File: config.mk
export PLATFORM = asap7
export DESIGN_NAME = branch_resolve_unit_flat
export DESIGN_NICKNAME = d
export VERILOG_FILES = /design/src/rtl/branch_resolve_unit_pkg.sv /design/src/rtl/branch_resolve_unit_if.sv /design/src/rtl/branch_resolve_unit_cmp.sv /design/src/rtl/branch_resolve_unit.sv /design/src/flat_wrapper.sv
export SDC_FILE = /design/constraint.sdc
export NUM_CORES = 1
export LEC_CHECK = 0
export ABC_AREA = 1
export ABC_CLOCK_PERIOD_IN_PS = 770
export BUFFER_PORTS_ARGS = -buffer_cell BUFx2_ASAP7_75t_R
export CAP_MARGIN = 20
export CORE_MARGIN = 0.75
export CORE_UTILIZATION = 25
export CORNER = TC
export DETAILED_ROUTE_END_ITERATION = 16
export PLACE_DENSITY = 0.42
export SLEW_MARGIN = 30
export SYNTH_ARGS = -nofsm -noshare
export SYNTH_HDL_FRONTEND = slang
export SYNTH_SLANG_ARGS = --single-unit
export TNS_END_PERCENT = 1
File: constraint.sdc
# times in ps, capacitances in fF
create_clock -name clk -period 770 [get_ports clk]
set_input_delay 38.5 -clock clk [delete_from_list [all_inputs] [get_ports clk]]
set_output_delay 38.5 -clock clk [all_outputs]
set_load 2 [all_outputs]
File: src/rtl/branch_resolve_unit_pkg.sv
// rtl/branch_resolve_unit_pkg.sv - shared opcode encodings for the branch resolve unit
package branch_resolve_unit_pkg;

  localparam int OP_W = 4;

  // Execute-stage branch/jump opcodes; every other 4-bit value is illegal here.
  localparam logic [OP_W-1:0] EXE_BEQ_OP  = 4'h0;
  localparam logic [OP_W-1:0] EXE_BNE_OP  = 4'h1;
  localparam logic [OP_W-1:0] EXE_BLT_OP  = 4'h2;
  localparam logic [OP_W-1:0] EXE_BGE_OP  = 4'h3;
  localparam logic [OP_W-1:0] EXE_BLTU_OP = 4'h4;
  localparam logic [OP_W-1:0] EXE_BGEU_OP = 4'h5;
  localparam logic [OP_W-1:0] EXE_JAL_OP  = 4'h6;
  localparam logic [OP_W-1:0] EXE_JALR_OP = 4'h7;

endpackage

File: src/rtl/branch_resolve_unit_if.sv
// rtl/branch_resolve_unit_if.sv - uop request / resolved result handshake bundle
interface branch_resolve_unit_if
  import branch_resolve_unit_pkg::*;
#(
  parameter int XLEN = 32
);
  logic            in_valid;
  logic            in_ready;
  logic [OP_W-1:0] in_op;
  logic [XLEN-1:0] in_rs1;
  logic [XLEN-1:0] in_rs2;
  logic [XLEN-1:0] in_pc;
  logic [XLEN-1:0] in_imm;
  logic            in_pred_taken;
  logic [XLEN-1:0] in_pred_target;

  logic            out_valid;
  logic            out_ready;
  logic            out_taken;
  logic [XLEN-1:0] out_target;
  logic [XLEN-1:0] out_link;
  logic            out_mispredict;
  logic [XLEN-1:0] out_redirect_pc;
  logic            out_illegal;

  modport master (
    output in_valid, in_op, in_rs1, in_rs2, in_pc, in_imm, in_pred_taken, in_pred_target,
    output out_ready,
    input  in_ready,
    input  out_valid, out_taken, out_target, out_link, out_mispredict, out_redirect_pc, out_illegal
  );

  modport slave (
    input  in_valid, in_op, in_rs1, in_rs2, in_pc, in_imm, in_pred_taken, in_pred_target,
    input  out_ready,
    output in_ready,
    output out_valid, out_taken, out_target, out_link, out_mispredict, out_redirect_pc, out_illegal
  );

endinterface

File: src/rtl/branch_resolve_unit_cmp.sv
// rtl/branch_resolve_unit_cmp.sv - combinational direction decision and opcode legality
module branch_cmp
  import branch_resolve_unit_pkg::*;
#(
  parameter int XLEN = 32
) (
  input  logic [OP_W-1:0] op_i,
  input  logic [XLEN-1:0] rs1_i,
  input  logic [XLEN-1:0] rs2_i,
  output logic            taken_o,
  output logic            illegal_o
);

  always_comb begin
    taken_o   = 1'b0;
    illegal_o = 1'b0;
    case (op_i)
      EXE_BEQ_OP:  taken_o = (rs1_i == rs2_i);
      EXE_BNE_OP:  taken_o = (rs1_i != rs2_i);
      EXE_BLT_OP:  taken_o = ($signed(rs1_i) <  $signed(rs2_i));
      EXE_BGE_OP:  taken_o = ($signed(rs1_i) >= $signed(rs2_i));
      EXE_BLTU_OP: taken_o = (rs1_i <  rs2_i);
      EXE_BGEU_OP: taken_o = (rs1_i >= rs2_i);
      EXE_JAL_OP,
      EXE_JALR_OP: taken_o = 1'b1;
      default:     illegal_o = 1'b1;
    endcase
  end

endmodule

File: src/rtl/branch_resolve_unit.sv
// rtl/branch_resolve_unit.sv - two-stage branch/jump resolution with flow control and counters
module branch_resolve_unit
  import branch_resolve_unit_pkg::*;
#(
  parameter int XLEN  = 32,
  parameter int CNT_W = 32
) (
  input  logic                 clk,
  input  logic                 rst_n,
  input  logic                 flush,
  input  logic                 cnt_clr,
  branch_resolve_unit_if.slave bus,
  output logic [CNT_W-1:0]     cnt_branches,
  output logic [CNT_W-1:0]     cnt_mispredicts
);

  logic            s1_valid_q, s1_valid_d;
  logic [OP_W-1:0] s1_op_q;
  logic [XLEN-1:0] s1_rs1_q, s1_rs2_q, s1_pc_q, s1_imm_q, s1_pred_target_q;
  logic            s1_pred_taken_q;

  logic            s2_valid_q, s2_valid_d;
  logic            s2_taken_q, s2_mispredict_q, s2_illegal_q;
  logic [XLEN-1:0] s2_target_q, s2_link_q, s2_redirect_q;

  logic [CNT_W-1:0] cnt_br_q, cnt_br_d, cnt_mp_q, cnt_mp_d;

  logic s2_adv, in_fire, s2_load, cnt_inc;

  assign s2_adv      = !s2_valid_q || bus.out_ready;
  assign bus.in_ready = !flush && (!s1_valid_q || s2_adv);
  assign in_fire     = bus.in_valid && bus.in_ready;
  assign s2_load     = !flush && s2_adv && s1_valid_q;

  always_comb begin
    s1_valid_d = s1_valid_q;
    s2_valid_d = s2_valid_q;
    if (flush) begin
      s1_valid_d = 1'b0;
      s2_valid_d = 1'b0;
    end else begin
      if (bus.in_ready) s1_valid_d = bus.in_valid;
      if (s2_adv)       s2_valid_d = s1_valid_q;
    end
  end

  always_ff @(posedge clk or negedge rst_n) begin
    if (!rst_n) begin
      s1_valid_q       <= 1'b0;
      s1_op_q          <= '0;
      s1_rs1_q         <= '0;
      s1_rs2_q         <= '0;
      s1_pc_q          <= '0;
      s1_imm_q         <= '0;
      s1_pred_taken_q  <= 1'b0;
      s1_pred_target_q <= '0;
    end else begin
      s1_valid_q <= s1_valid_d;
      if (in_fire) begin
        s1_op_q          <= bus.in_op;
        s1_rs1_q         <= bus.in_rs1;
        s1_rs2_q         <= bus.in_rs2;
        s1_pc_q          <= bus.in_pc;
        s1_imm_q         <= bus.in_imm;
        s1_pred_taken_q  <= bus.in_pred_taken;
        s1_pred_target_q <= bus.in_pred_target;
      end
    end
  end

  logic            cmp_taken, cmp_illegal;
  logic [XLEN-1:0] br_sum, jalr_sum, res_target, res_link, res_redirect;
  logic            res_mispredict;

  branch_cmp #(.XLEN(XLEN)) u_cmp (
    .op_i      (s1_op_q),
    .rs1_i     (s1_rs1_q),
    .rs2_i     (s1_rs2_q),
    .taken_o   (cmp_taken),
    .illegal_o (cmp_illegal)
  );

  // Illegal ops fall out naturally: not JALR so target is pc+imm, and taken=0 so redirect is pc+4.
  assign br_sum         = s1_pc_q + s1_imm_q;
  assign jalr_sum       = s1_rs1_q + s1_imm_q;
  assign res_target     = (s1_op_q == EXE_JALR_OP) ? (jalr_sum & ~{{(XLEN-1){1'b0}}, 1'b1}) : br_sum;
  assign res_link       = s1_pc_q + XLEN'(4);
  assign res_redirect   = cmp_taken ? res_target : res_link;
  assign res_mispredict = !cmp_illegal &&
                          ((cmp_taken != s1_pred_taken_q) ||
                           (cmp_taken && (res_target != s1_pred_target_q)));

  always_ff @(posedge clk or negedge rst_n) begin
    if (!rst_n) begin
      s2_valid_q      <= 1'b0;
      s2_taken_q      <= 1'b0;
      s2_mispredict_q <= 1'b0;
      s2_illegal_q    <= 1'b0;
      s2_target_q     <= '0;
      s2_link_q       <= '0;
      s2_redirect_q   <= '0;
    end else begin
      s2_valid_q <= s2_valid_d;
      if (s2_load) begin
        s2_taken_q      <= cmp_taken;
        s2_mispredict_q <= res_mispredict;
        s2_illegal_q    <= cmp_illegal;
        s2_target_q     <= res_target;
        s2_link_q       <= res_link;
        s2_redirect_q   <= res_redirect;
      end
    end
  end

  assign bus.out_valid       = s2_valid_q;
  assign bus.out_taken       = s2_taken_q;
  assign bus.out_target      = s2_target_q;
  assign bus.out_link        = s2_link_q;
  assign bus.out_mispredict  = s2_mispredict_q;
  assign bus.out_redirect_pc = s2_redirect_q;
  assign bus.out_illegal     = s2_illegal_q;

  // A flushed handshake is not a retirement, so it never counts.
  assign cnt_inc = s2_valid_q && bus.out_ready && !s2_illegal_q && !flush;

  always_comb begin
    cnt_br_d = cnt_br_q;
    cnt_mp_d = cnt_mp_q;
    if (cnt_clr) begin
      cnt_br_d = '0;
      cnt_mp_d = '0;
    end else if (cnt_inc) begin
      if (cnt_br_q != '1)                      cnt_br_d = cnt_br_q + CNT_W'(1);
      if (s2_mispredict_q && (cnt_mp_q != '1)) cnt_mp_d = cnt_mp_q + CNT_W'(1);
    end
  end

  always_ff @(posedge clk or negedge rst_n) begin
    if (!rst_n) begin
      cnt_br_q <= '0;
      cnt_mp_q <= '0;
    end else begin
      cnt_br_q <= cnt_br_d;
      cnt_mp_q <= cnt_mp_d;
    end
  end

  assign cnt_branches    = cnt_br_q;
  assign cnt_mispredicts = cnt_mp_q;

endmodule

File: src/flat_wrapper.sv
// flat-port wrapper written by rule: the top's interface ports become plain ports
module branch_resolve_unit_flat import branch_resolve_unit_pkg::*;
#(
  parameter int XLEN  = 32,
  parameter int CNT_W = 32
)
  (clk, rst_n, flush, cnt_clr, cnt_branches, cnt_mispredicts, bus_in_valid, bus_in_op, bus_in_rs1, bus_in_rs2, bus_in_pc, bus_in_imm, bus_in_pred_taken, bus_in_pred_target, bus_out_ready, bus_in_ready, bus_out_valid, bus_out_taken, bus_out_target, bus_out_link, bus_out_mispredict, bus_out_redirect_pc, bus_out_illegal);
  branch_resolve_unit_if #(.XLEN(XLEN)) bus_i ();
  input  logic clk;
  input  logic rst_n;
  input  logic flush;
  input  logic cnt_clr;
  output logic [CNT_W-1:0] cnt_branches;
  output logic [CNT_W-1:0] cnt_mispredicts;
  input wire logic [$bits(bus_i.in_valid)-1:0] bus_in_valid;
  input wire logic [$bits(bus_i.in_op)-1:0] bus_in_op;
  input wire logic [$bits(bus_i.in_rs1)-1:0] bus_in_rs1;
  input wire logic [$bits(bus_i.in_rs2)-1:0] bus_in_rs2;
  input wire logic [$bits(bus_i.in_pc)-1:0] bus_in_pc;
  input wire logic [$bits(bus_i.in_imm)-1:0] bus_in_imm;
  input wire logic [$bits(bus_i.in_pred_taken)-1:0] bus_in_pred_taken;
  input wire logic [$bits(bus_i.in_pred_target)-1:0] bus_in_pred_target;
  input wire logic [$bits(bus_i.out_ready)-1:0] bus_out_ready;
  output wire logic [$bits(bus_i.in_ready)-1:0] bus_in_ready;
  output wire logic [$bits(bus_i.out_valid)-1:0] bus_out_valid;
  output wire logic [$bits(bus_i.out_taken)-1:0] bus_out_taken;
  output wire logic [$bits(bus_i.out_target)-1:0] bus_out_target;
  output wire logic [$bits(bus_i.out_link)-1:0] bus_out_link;
  output wire logic [$bits(bus_i.out_mispredict)-1:0] bus_out_mispredict;
  output wire logic [$bits(bus_i.out_redirect_pc)-1:0] bus_out_redirect_pc;
  output wire logic [$bits(bus_i.out_illegal)-1:0] bus_out_illegal;
  assign bus_i.in_valid = bus_in_valid;
  assign bus_i.in_op = bus_in_op;
  assign bus_i.in_rs1 = bus_in_rs1;
  assign bus_i.in_rs2 = bus_in_rs2;
  assign bus_i.in_pc = bus_in_pc;
  assign bus_i.in_imm = bus_in_imm;
  assign bus_i.in_pred_taken = bus_in_pred_taken;
  assign bus_i.in_pred_target = bus_in_pred_target;
  assign bus_i.out_ready = bus_out_ready;
  assign bus_in_ready = bus_i.in_ready;
  assign bus_out_valid = bus_i.out_valid;
  assign bus_out_taken = bus_i.out_taken;
  assign bus_out_target = bus_i.out_target;
  assign bus_out_link = bus_i.out_link;
  assign bus_out_mispredict = bus_i.out_mispredict;
  assign bus_out_redirect_pc = bus_i.out_redirect_pc;
  assign bus_out_illegal = bus_i.out_illegal;
  branch_resolve_unit #(.XLEN(XLEN), .CNT_W(CNT_W)) u_core (.clk(clk), .rst_n(rst_n), .flush(flush), .cnt_clr(cnt_clr), .bus(bus_i), .cnt_branches(cnt_branches), .cnt_mispredicts(cnt_mispredicts));
endmodule
==> impl_results.md, run 1 <==
* DP Cell Count at 3927
* Die height at 40.1 um
* Number of global-route vias before repair at 26900
* Area fraction of the dominant cell type after synthesis at 33.6%
* Fin. Hold Viols at 0
* Global-route wire length before repair at 16200 um
* Initial DRC count at 484
* Max-Cap Viols at 0
* DR vias at 29500
* Worst path arrival time at 670 ps
* Most common cell in the netlist: NOR2x1
* Pwr dens at 4560 nW/um^2
* Postcts setup bufs at 0
* # IOs at 336
* Post-synthesis sequential area ratio at 33.6%
* IO buf count at 335
* Antenna Violating Nets Remaining at 0
* H-tree depth at 1
* Crit-path max FO at 17
* Clock buffer depth at 3
* Avg Cell Area, Syn at 0.123 sq um
* Final max-slew violation count at 0
* # rows at 142
* N_diodes at 0
* Register-to-Register Path Depth at 16
* Wire per inst at 2.41 um
* Worst-margin pin slew at 197 ps
* Cell family with most CP delay: simple AND/OR/NAND/NOR gates
* Final nets at 4401
* Crit path kind: reg2reg
* Outcome: completed
* Critical path's slowest cell: NOR2x1
* CTS buffer count at 23
* Slew margin rel. at 38.4%
* # DRC at 0
* CP peak stage delay at 81 ps
* Die W at 40.1 um
* Tmin final at 585 ps
* DRT Pass-1 Iters at 3
* Unique masters post-synth at 48
* Fmax at 1.71 GHz
* Total track usage at 8.16%
* Routability cong. at 0.555
* Top Metal Used: M5
* Crit end category: flip-flop
* Leak pwr at 333 nW
* RSZ-0062 raised after global routing: no
* #FFs+latches synth at 330
* Non-Filler Instances at 4601
* M2 wire length at 5220 um
* Global route overflow at 0
* Predominant post-synthesis flop cell: DFFASRHQNx1
* Crit path buf inv count at 1
* Die ar. at 1610 sq um
* Top post-synthesis cells by area: DFFASRHQNx1 (34%), NOR2x1 (13%), AO21x1 (7.6%)
* CP startpoint kind: flip-flop
* Largest net degree at the start of global routing at 111
* Setup TNS Final at 0 ps
* CP Cell Sequence: NOR2x2 > AND3x1 > NAND2x1 > NOR2x1 > AND3x2 > NAND2x2 > NOR2x2 > NAND2x2 > NOR2x2 > AND3x4 > AND3x4 > AOI21x1 > NOR2x1 > BUFx3 > NOR2x1 > AO21x1
* CTS tree: done
* Area Growth Syn to Fin at 26.5%
* Critical Path Stages at 16
* Initial Util at 25.2%
* Routed M4 length at 596 um
* Final period util at 76.0%
* Setup Skew at 13.4 ps
* Core Box Area at 1480 sq um
* Cell count after synthesis at 3027
* CP required at 855 ps
* WL M3 at 5070 um
* Root buffer cell: BUFx8
* Fillcell total at 7543
* Vias per cell at 6.41
* Post-DP HPWL at 8720 um
* Final setup violating endpoints at 0
* Netlist Area Pre-Place at 373 sq um
* Synthesis Warnings at 1
* Worst Hold Class: in2async
* Hold_buf cts at 626
* FFs w/ async S/R, synth at 100%
* Commonest cells in the netlist: NOR2x1 (536), INVx1 (443), DFFASRHQNx1 (330)
* Clock transition at path regs at 19 ps
* Share of post-route cells with drive strength above 1 at 32.4%
* Clock latency on the worst-skew pair at 105 ps
* Cell taking the most area after synthesis: DFFASRHQNx1
* Clk sinks at 330
* Worst vdd ir at 0.00215 V
* Pwr Total at 2.15 mW
* Routed WL at 11100 um
power breakdown:
group / internal (mW) / switching (mW)
clock: 0.223 / 0.220
combinational: 0.464 / 0.614
sequential: 0.515 / 0.115
registers in the layout, indices dropped and copies added (netlist names):
name                        flops
u_core.bus.out_redirect_pc     32
u_core.s1_pred_target_q        32
u_core.s1_rs1_q                32
u_core.bus.out_illegal          1
u_core.s1_pc_q                 32
u_core.bus.out_valid            1
u_core.s1_imm_q                32
u_core.s1_valid_q               1
u_core.bus.out_taken            1
u_core.bus.out_target          32
u_core.cnt_branches            32
u_core.bus.out_link            32
u_core.cnt_mispredicts         32
u_core.s1_op_q                  4
u_core.s1_rs2_q                32
u_core.bus.out_mispredict       1
u_core.s1_pred_taken_q          1
worst min-delay path: cells and delay by family:
| family | cells | cell delay (ps) |
|---|---|---|
| buf+inv | 5 | 104 |
placed cells by master, fill, tap and decap left out, types with 107 or more instances in the layout:
cell type,instances
BUFx2,960
NOR2x1,536
INVx1,440
DFFASRHQNx1,330
TIEHIx1,330
AO21x1,324
NAND2x1,296
AOI21x1,220
OAI21x1,186
XOR2x2,119
AND2x2,107
kinds of logic after synthesis:
kind of cell             synth area share, %
other                                 0.0117
flip-flops                              33.6
buffers and inverters                   8.26
XOR/XNOR                                6.84
adder cells (fa/ha/maj)                0.180
AND/OR/NAND/NOR                         28.5
AO/OA/AOI/OAI                           22.6
area by class of cell:
cell class / instances / area (sq um) / area share (%)
multi-input cells: 2106 / 217 / 46.0
flip-flops and latches: 330 / 125 / 26.5
repair buffers: 986 / 75.1 / 15.9
inverters: 451 / 20.0 / 4.23
tie cells: 330 / 14.4 / 3.06
well taps: 356 / 10.4 / 2.20
clock buffers: 27 / 7.63 / 1.62
clock inverters: 15 / 2.27 / 0.482
stage by stage:
| stage | utilization, % | instance area (sq um) | hold WS (ps) | setup slack (ps) |
|---|---|---|---|---|
| after floorplan | - | 387 | 17.3 | 292 |
| after global placement | 28.0 | 413 | 55.4 | 195 |
| after detailed placement | 28.0 | 413 | 55.3 | 189 |
| after CTS | 31.7 | 469 | 0.0769 | 183 |
| after global routing | 31.9 | 472 | 0.907 | 160 |
| final | 31.9 | 472 | 7.31 | 185 |
routing by layer:
metal,up-vias,global-route usage (%)
M3,1072,15.6
M7,-,0
M6,0,0
M2,16600,21.8
M1,11600,-
M4,174,1.40
M5,0,0.987
path summary, 6_finish.rpt:
path | start | endpoint | slack, ps
worst min-delay path | rst_n | u_core.cnt_branches[5] | 7
worst max register to register | u_core.cnt_mispredicts[0] | u_core.cnt_mispredicts[23] | 185
worst min register to register | u_core.cnt_mispredicts[9] | u_core.cnt_mispredicts[9] | 59
max in group asynchronous | rst_n | u_core.s1_op_q[2] | 650
worst max-delay path | u_core.cnt_mispredicts[0] | u_core.cnt_mispredicts[23] | 185
min in group clk | bus_in_pc[24] | u_core.s1_pc_q[24] | 8
(Power assumes the default switching activity.)
==> inputs of run 2 (changes only) <==
Settings changed: ABC_CLOCK_PERIOD_IN_PS 770 to 470, PLACE_DENSITY 0.42 to 0.43.
Clock period 770 ps to 470 ps, I/O delays scaled along.
==> run 2 against run 1 <==
The flow now finishes with violations (setup timing). Total power is 73% higher. Worst setup slack worse by 190 ps. Maximum frequency is 24% higher. Critical endpoint is now u_core.bus.out_mispredict. Highest routed layer unchanged.
==> impl_results.md, run 2 (synthesis results as in run 1) <==
* Outcome: complete, but fails checks (was completed)
* Violations in the final reports: setup timing
* Max-Cap Viols at 0 (unchanged)
* Root buffer cell: BUFx8 (unchanged)
* Post-DP HPWL at 9050 um (was 8720 um)
* Worst Hold Class: in2async (unchanged)
* Worst-margin pin slew at 206 ps (was 197 ps)
* Clock transition at path regs at 16 ps (was 19 ps)
* N_diodes at 0 (unchanged)
* CP peak stage delay at 66 ps (was 81 ps)
* Final WS setup at -1.80 ps (was 185 ps)
* Hold_ws at 4.99 ps (was 7.31 ps)
* Die ar. at 1610 sq um (unchanged)
* CP startpoint kind: flip-flop (unchanged)
* Clock buffer depth at 3 (unchanged)
* # rows at 142 (unchanged)
* Tmin final at 472 ps (was 585 ps)
* Fmax at 2.12 GHz (was 1.71 GHz)
* Clk sinks at 330 (unchanged)
* Global-route wire length before repair at 16700 um (was 16200 um)
* Final nets at 4787 (was 4401)
* Leak pwr at 373 nW (was 333 nW)
* Total track usage at 8.38% (was 8.16%)
* Non-Filler Instances at 4987 (was 4601)
* Setup TNS Final at -1.80 ps (was 0 ps)
* Largest net degree at the start of global routing at 84 (was 111)
* Worst path arrival time at 551 ps (was 670 ps)
* Die W at 40.1 um (unchanged)
* Most frequent CP cell: NAND2x1
* CP Cell Sequence: BUFx6f > XNOR2x2 > BUFx6f > NOR2x1 > NAND2x1 > OAI21x1 > AOI21x1 > BUFx6f > OR2x2 > AOI21x1 > AND2x2 > NOR2x1 > OAI21x1 > NAND2x1 > NAND2x1 > NOR2x1 > NAND2x1 > OAI21x1 > NAND2x1 (was NOR2x2 > AND3x1 > NAND2x1 > NOR2x1 > AND3x2 > NAND2x2 > NOR2x2 > NAND2x2 > NOR2x2 > AND3x4 > AND3x4 > AOI21x1 > NOR2x1 > BUFx3 > NOR2x1 > AO21x1)
* DR vias at 31300 (was 29500)
* Final setup violating endpoints at 1 (was 0)
* Share of post-route cells with drive strength above 1 at 38.2% (was 32.4%)
* Setup Skew at 13.0 ps (was 13.4 ps)
* Number of global-route vias before repair at 28800 (was 26900)
* Die height at 40.1 um (unchanged)
* Initial Util at 25.2% (unchanged)
* Core Box Area at 1480 sq um (unchanged)
* H-tree depth at 1 (unchanged)
* Final period util at 100% (was 76.0%)
* Critical path's slowest cell: DFFASRHQNx1 (was NOR2x1)
* Crit end category: flip-flop (unchanged)
* # DRC at 0 (unchanged)
* Commonest non-fill, non-tap cell in the layout: BUFx2 (unchanged)
* Most frequent cells in the layout: BUFx2 (1102), NOR2x1 (534), INVx1 (437) (was BUFx2 (960), NOR2x1 (536), INVx1 (440))
* Wire per inst at 2.28 um (was 2.41 um)
* Vias per cell at 6.27 (was 6.41)
* CTS buffer count at 23 (unchanged)
* Worst vdd ir at 0.00293 V (was 0.00215 V)
* CTS tree: done (unchanged)
* Fin. Hold Viols at 0 (unchanged)
* Routability cong. at 0.572 (was 0.555)
* Pwr dens at 7360 nW/um^2 (was 4560 nW/um^2)
* Placed cell area at 435 sq um (was 413 sq um)
* Antenna Violating Nets Remaining at 0 (unchanged)
* Crit-path max FO at 8 (was 17)
* Routed WL at 11400 um (was 11100 um)
* Slew margin rel. at 35.8% (was 38.4%)
* CP required at 549 ps (was 855 ps)
* IO buf count at 335 (unchanged)
* DP Cell Count at 4161 (was 3927)
* Post-route cell area at 504 sq um (was 472 sq um)
* DRT Pass-1 Iters at 4 (was 3)
* Register-to-Register Path Depth at 19 (was 16)
* Area Growth Syn to Fin at 35.2% (was 26.5%)
* Clock latency on the worst-skew pair at 104 ps (was 105 ps)
* # IOs at 336 (unchanged)
* Final max-slew violation count at 0 (unchanged)
* Crit path kind: reg2reg (unchanged)
* Global route overflow at 0 (unchanged)
* RSZ-0062 raised after global routing: yes (was no)
* Initial DRC count at 549 (was 484)
[run 2: cell types whose count changed in the layout (fill, tap and decap cells not counted), sizes merged]
cell,delta
BUF,+390
INV,-5
CKINVDC,+1
[run 2: critical path, delay by kind of cell (launching register included)]
family          cells  cell delay, ps
simple gates       10             164
compound gates      5              96
buf+inv             3              73
flops               1              66
xor+xnor            1              42
[run 2: final cells by class]
class / count / area, sq um
inverters: 451 / 20.1
repair inverters: 1 / 0.0583
repair buffers: 1371 / 106
tie cells: 330 / 14.4
multi-input cells: 2106 / 217
clock inverters: 10 / 1.91
flip-flops and latches: 330 / 125
well taps: 356 / 10.4
clock buffers: 32 / 8.49
fillers: 7727 / 974
[run 2: metal layers]
layer | routed length [um] | GRT usage [%] | part of all wire (%) | vias to the layer above
M7 | 0 | 0 | 0 | -
M6 | 0 | 0 | 0 | 0
M5 | 219 | 1.02 | 1.9 | 0
M4 | 707 | 1.61 | 6.2 | 178
M3 | 5220 | 16.2 | 46 | 1164
M2 | 5220 | 22.0 | 46 | 17500
M1 | - | - | - | 12400
[run 2: worst paths after layout]
| check | startpoint | endpoint | slack [ps] |
|---|---|---|---|
| worst max-delay path | u_core.s1_imm_q[5] | u_core.bus.out_mispredict | -2 |
| worst min-delay path | rst_n | u_core.cnt_mispredicts[28] | 5 |
| worst max register to register | u_core.s1_imm_q[5] | u_core.bus.out_mispredict | -2 |
| worst min register to register | u_core.cnt_mispredicts[9] | u_core.cnt_mispredicts[9] | 60 |
| max in group asynchronous | rst_n | u_core.s1_pred_target_q[29] | 277 |
| min in group clk | bus_in_pred_target[1] | u_core.s1_pred_target_q[1] | 10 |
[run 2: power by group]
group / internal [mW] / leakage [nW] / switching [mW] / total, mW
logic: 0.896 / 304 / 1.11 / 2.00
clock network: 0.393 / 14.6 / 0.348 / 0.740
registers: 0.844 / 54.2 / 0.125 / 0.969
[run 2: timing repair]
item                                    CTS  global route
pin swaps                                 0            11
endpoints found under the setup margin   18            34
cloned                                    0             1
hold buffers                            767             0
setup buffers                             0            15
hold endpoints to repair                364             0
[run 2: per-stage QoR]
stage / worst slack [ps] / util [%] / power (mW)
global placement: -0.952 / 29.4 / 2.84
detailed placement: -2.86 / 29.4 / 2.84
floorplan: 7.88 / - / 2.34
finish: -1.80 / 34.1 / 3.71
CTS: -0.973 / 33.9 / 3.74
global route: -14.9 / 34.1 / 3.88
==> inputs of run 3 (changes only) <==
Settings changed: ABC_CLOCK_PERIOD_IN_PS 470 to 600, PLACE_DENSITY 0.43 to 0.42.
Clock period 470 ps to 600 ps, I/O delays scaled along.
==> run 3 against run 2 <==
The run now ends clean. Sequential share of layout area grew 1.3 points. Critical path depth shrank 2. Non-clock buffer count shrank 291. First-iteration DRC count grew 8.9%. Clock skew shrank 0.48 ps. Highest routed layer unchanged.
==> impl_results.md, run 3 (synthesis results as in run 1) <==
* Leak pwr at 338 nW (was 373 nW)
* Combinational fraction of design power at 50.3% (was 53.9%)
* Multi-input logic area at 217 sq um (about the same)
* Die height at 40.1 um (unchanged)
* Number of global-route vias before repair at 27600 (was 28800)
* Final setup violating endpoints at 0 (was 1)
* Net Sw Frac at 43.5% (was 42.5%)
* Global-route wire length before repair at 16400 um (was 16700 um)
* Vias per cell at 6.37 (was 6.27)
* WHS Endpoint: u_core.s1_rs2_q[22]
* Sw power at 1.21 mW (was 1.58 mW)
* DR vias at 29900 (was 31300)
* # rows at 142 (unchanged)
* CP startpoint kind: flip-flop (unchanged)
* Total track usage at 8.20% (was 8.38%)
* Internal at 1.57 mW (was 2.13 mW)
* Die W at 40.1 um (unchanged)
* Initial DRC count at 598 (was 549)
* RSZ-0062 raised after global routing: no (was yes)
* Setup TNS Final at 0 ps (was -1.80 ps)
* Clock buffer depth at 3 (unchanged)
* Worst path arrival time at 605 ps (was 551 ps)
* Routed M4 length at 556 um (was 707 um)
* H-tree depth at 1 (unchanged)
* Post-DP HPWL at 8770 um (was 9050 um)
* Worst-margin pin slew at 189 ps (was 206 ps)
* Critical path's slowest cell: DFFASRHQNx1 (unchanged)
* Final max-slew violation count at 0 (unchanged)
* Max-Cap Viols at 0 (unchanged)
* Clock latency on the worst-skew pair at 104 ps (about the same)
* Clk network pwr share at 20.7% (was 20.0%)
* Final nets at 4495 (was 4787)
* M2 wire length at 5190 um (was 5220 um)
* Root buffer cell: BUFx8 (unchanged)
* R2R setup slack at 70 ps (was -2 ps)
* RR Startpoint: u_core.s1_imm_q[0] (was u_core.s1_imm_q[5])
* Largest net degree at the start of global routing at 77 (was 84)
* Reg2Reg Capture Point: u_core.bus.out_mispredict (unchanged)
* Fmax at 1.89 GHz (was 2.12 GHz)
* Commonest non-fill, non-tap cell in the layout: BUFx2 (unchanged)
* Core Box Area at 1480 sq um (unchanged)
* Area Growth Syn to Fin at 28.2% (was 35.2%)
* CP required at 675 ps (was 549 ps)
* Wire per inst at 2.37 um (was 2.28 um)
* Pwr Total at 2.77 mW (was 3.71 mW)
* CTS tree: done (unchanged)
* Crit-path max FO at 6 (was 8)
* Routability cong. at 0.565 (was 0.572)
* Tmin final at 530 ps (was 472 ps)
* Slew margin rel. at 41.0% (was 35.8%)
* Final period util at 88.3% (was 100%)
* Register-to-Register Path Depth at 17 (was 19)
* Crit end category: flip-flop (unchanged)
* Hold_ws at 14.4 ps (was 4.99 ps)
* Initial Util at 25.2% (unchanged)
* Die ar. at 1610 sq um (unchanged)
* Worst vdd ir at 0.00226 V (was 0.00293 V)
* Clock transition at path regs at 18 ps (was 16 ps)
* Reg area at 125 sq um (unchanged)
* Hold path start: bus_in_rs2[22]
* DRT Pass-1 Iters at 3 (was 4)
* Most frequent cells in the layout: BUFx2 (1041), NOR2x1 (536), INVx1 (441) (was BUFx2 (1102), NOR2x1 (534), INVx1 (437))
* Fin. Hold Viols at 0 (unchanged)
* Setup Skew at 12.6 ps (was 13.0 ps)
* # IOs at 336 (unchanged)
* CTS buffer count at 23 (unchanged)
* Hold Path Depth at 6
* Clk sinks at 330 (unchanged)
* Worst Hold Class: in2reg (was in2async)
* IO buf count at 335 (unchanged)
* WL M3 at 5190 um (was 5220 um)
* Outcome: completed (was complete, but fails checks)
* Seq pwr share at 29.0% (was 26.1%)
* Routed WL at 11100 um (was 11400 um)
* Postcts setup bufs at 0 (unchanged)
* Cell family with most CP delay: simple AND/OR/NAND/NOR gates (unchanged)
* Antenna Violating Nets Remaining at 0 (unchanged)
* Crit path kind: reg2reg (unchanged)
* Share of post-route cells with drive strength above 1 at 33.8% (was 38.2%)
* CP peak stage delay at 89 ps (was 66 ps)
* CP Cell Sequence: NOR2x1 > FAx1 > NOR2x1 > OAI21x1 > OAI21x1 > AOI21x1 > OR2x2 > AOI21x1 > NOR2x1 > OAI21x1 > NAND3x1 > NAND2x1 > NAND2x1 > NOR2x1 > NAND2x1 > OAI21x1 > NAND2x1 (was BUFx6f > XNOR2x2 > BUFx6f > NOR2x1 > NAND2x1 > OAI21x1 > AOI21x1 > BUFx6f > OR2x2 > AOI21x1 > AND2x2 > NOR2x1 > OAI21x1 > NAND2x1 > NAND2x1 > NOR2x1 > NAND2x1 > OAI21x1 > NAND2x1)
* Crit path buf inv count at 0 (was 3)
* N_diodes at 0 (unchanged)
* Pwr dens at 5800 nW/um^2 (was 7360 nW/um^2)
* Fillcell total at 7602 (was 7727)
* Global route overflow at 0 (unchanged)
* # DRC at 0 (unchanged)
* Hold_buf cts at 706 (was 767)
## run 3: cell types whose count changed in the layout (fill, tap and decap cells not counted), sizes merged
cell	previous run	this run
CKINVDC	4	2
INV	458	461
BUF	1403	1110
## run 3: how the worst max path moves through the flow
stage | from | to | cells after the start
3_3_place_gp | u_core.s1_imm_q[0] | u_core.bus.out_mispredict | 16
6_report | u_core.s1_imm_q[0] | u_core.bus.out_mispredict | 17
2_1_floorplan | u_core.s1_imm_q[1] | u_core.bus.out_mispredict | 17
4_1_cts | u_core.s1_rs1_q[0] | u_core.bus.out_mispredict | 20
5_1_grt | u_core.s1_rs1_q[0] | u_core.bus.out_mispredict | 20
3_5_place_dp | u_core.s1_imm_q[0] | u_core.bus.out_mispredict | 17
## run 3: per-layer routing
| layer | vias up | global-route usage, % | share of wire, % |
|---|---|---|---|
| M1 | 11800 | - | - |
| M2 | 17000 | 21.4 | 47 |
| M3 | 934 | 16.1 | 47 |
| M4 | 170 | 1.49 | 5.0 |
| M5 | 0 | 0.890 | 1.7 |
| M6 | 0 | 0 | 0 |
| M7 | - | 0 | 0 |
## run 3: layout make-up
type	count	area share [%]
Clock buffer	30	1.72
Clock inverter	12	0.351
Inverter	451	4.17
Multi-Input combinational cell	2106	45.4
Sequential cell	330	26.2
Tap cell	356	2.17
Tie cell	330	3.02
Timing Repair Buffer	1080	17.0
## run 3: worst min-delay path: stages
cell,delay (ps)
BUFx2,15
BUFx2,17
BUFx2,17
BUFx2,17
AO21x1,19
BUFx2,17
## run 3: power groups by stage
stage	Combinational, mW	Sequential, mW	Clock [mW]
after global placement	1.30	0.819	0
after detailed placement	1.30	0.820	0
after floorplan	1.08	0.753	0
final	1.39	0.805	0.574
after global routing	1.48	0.817	0.609
after CTS	1.41	0.808	0.589
## run 3: metrics by stage
step                      setup WS [ps]  cell area [sq um]  cells  util (%)
after global routing               45.9                478   4695      32.3
after detailed placement           71.4                415   3943      28.1
after CTS                          64.4                477   4691      32.3
after global placement             72.8                415   3942      28.1
final                              70.1                478   4695      32.3
after floorplan                     122                387   3356         -
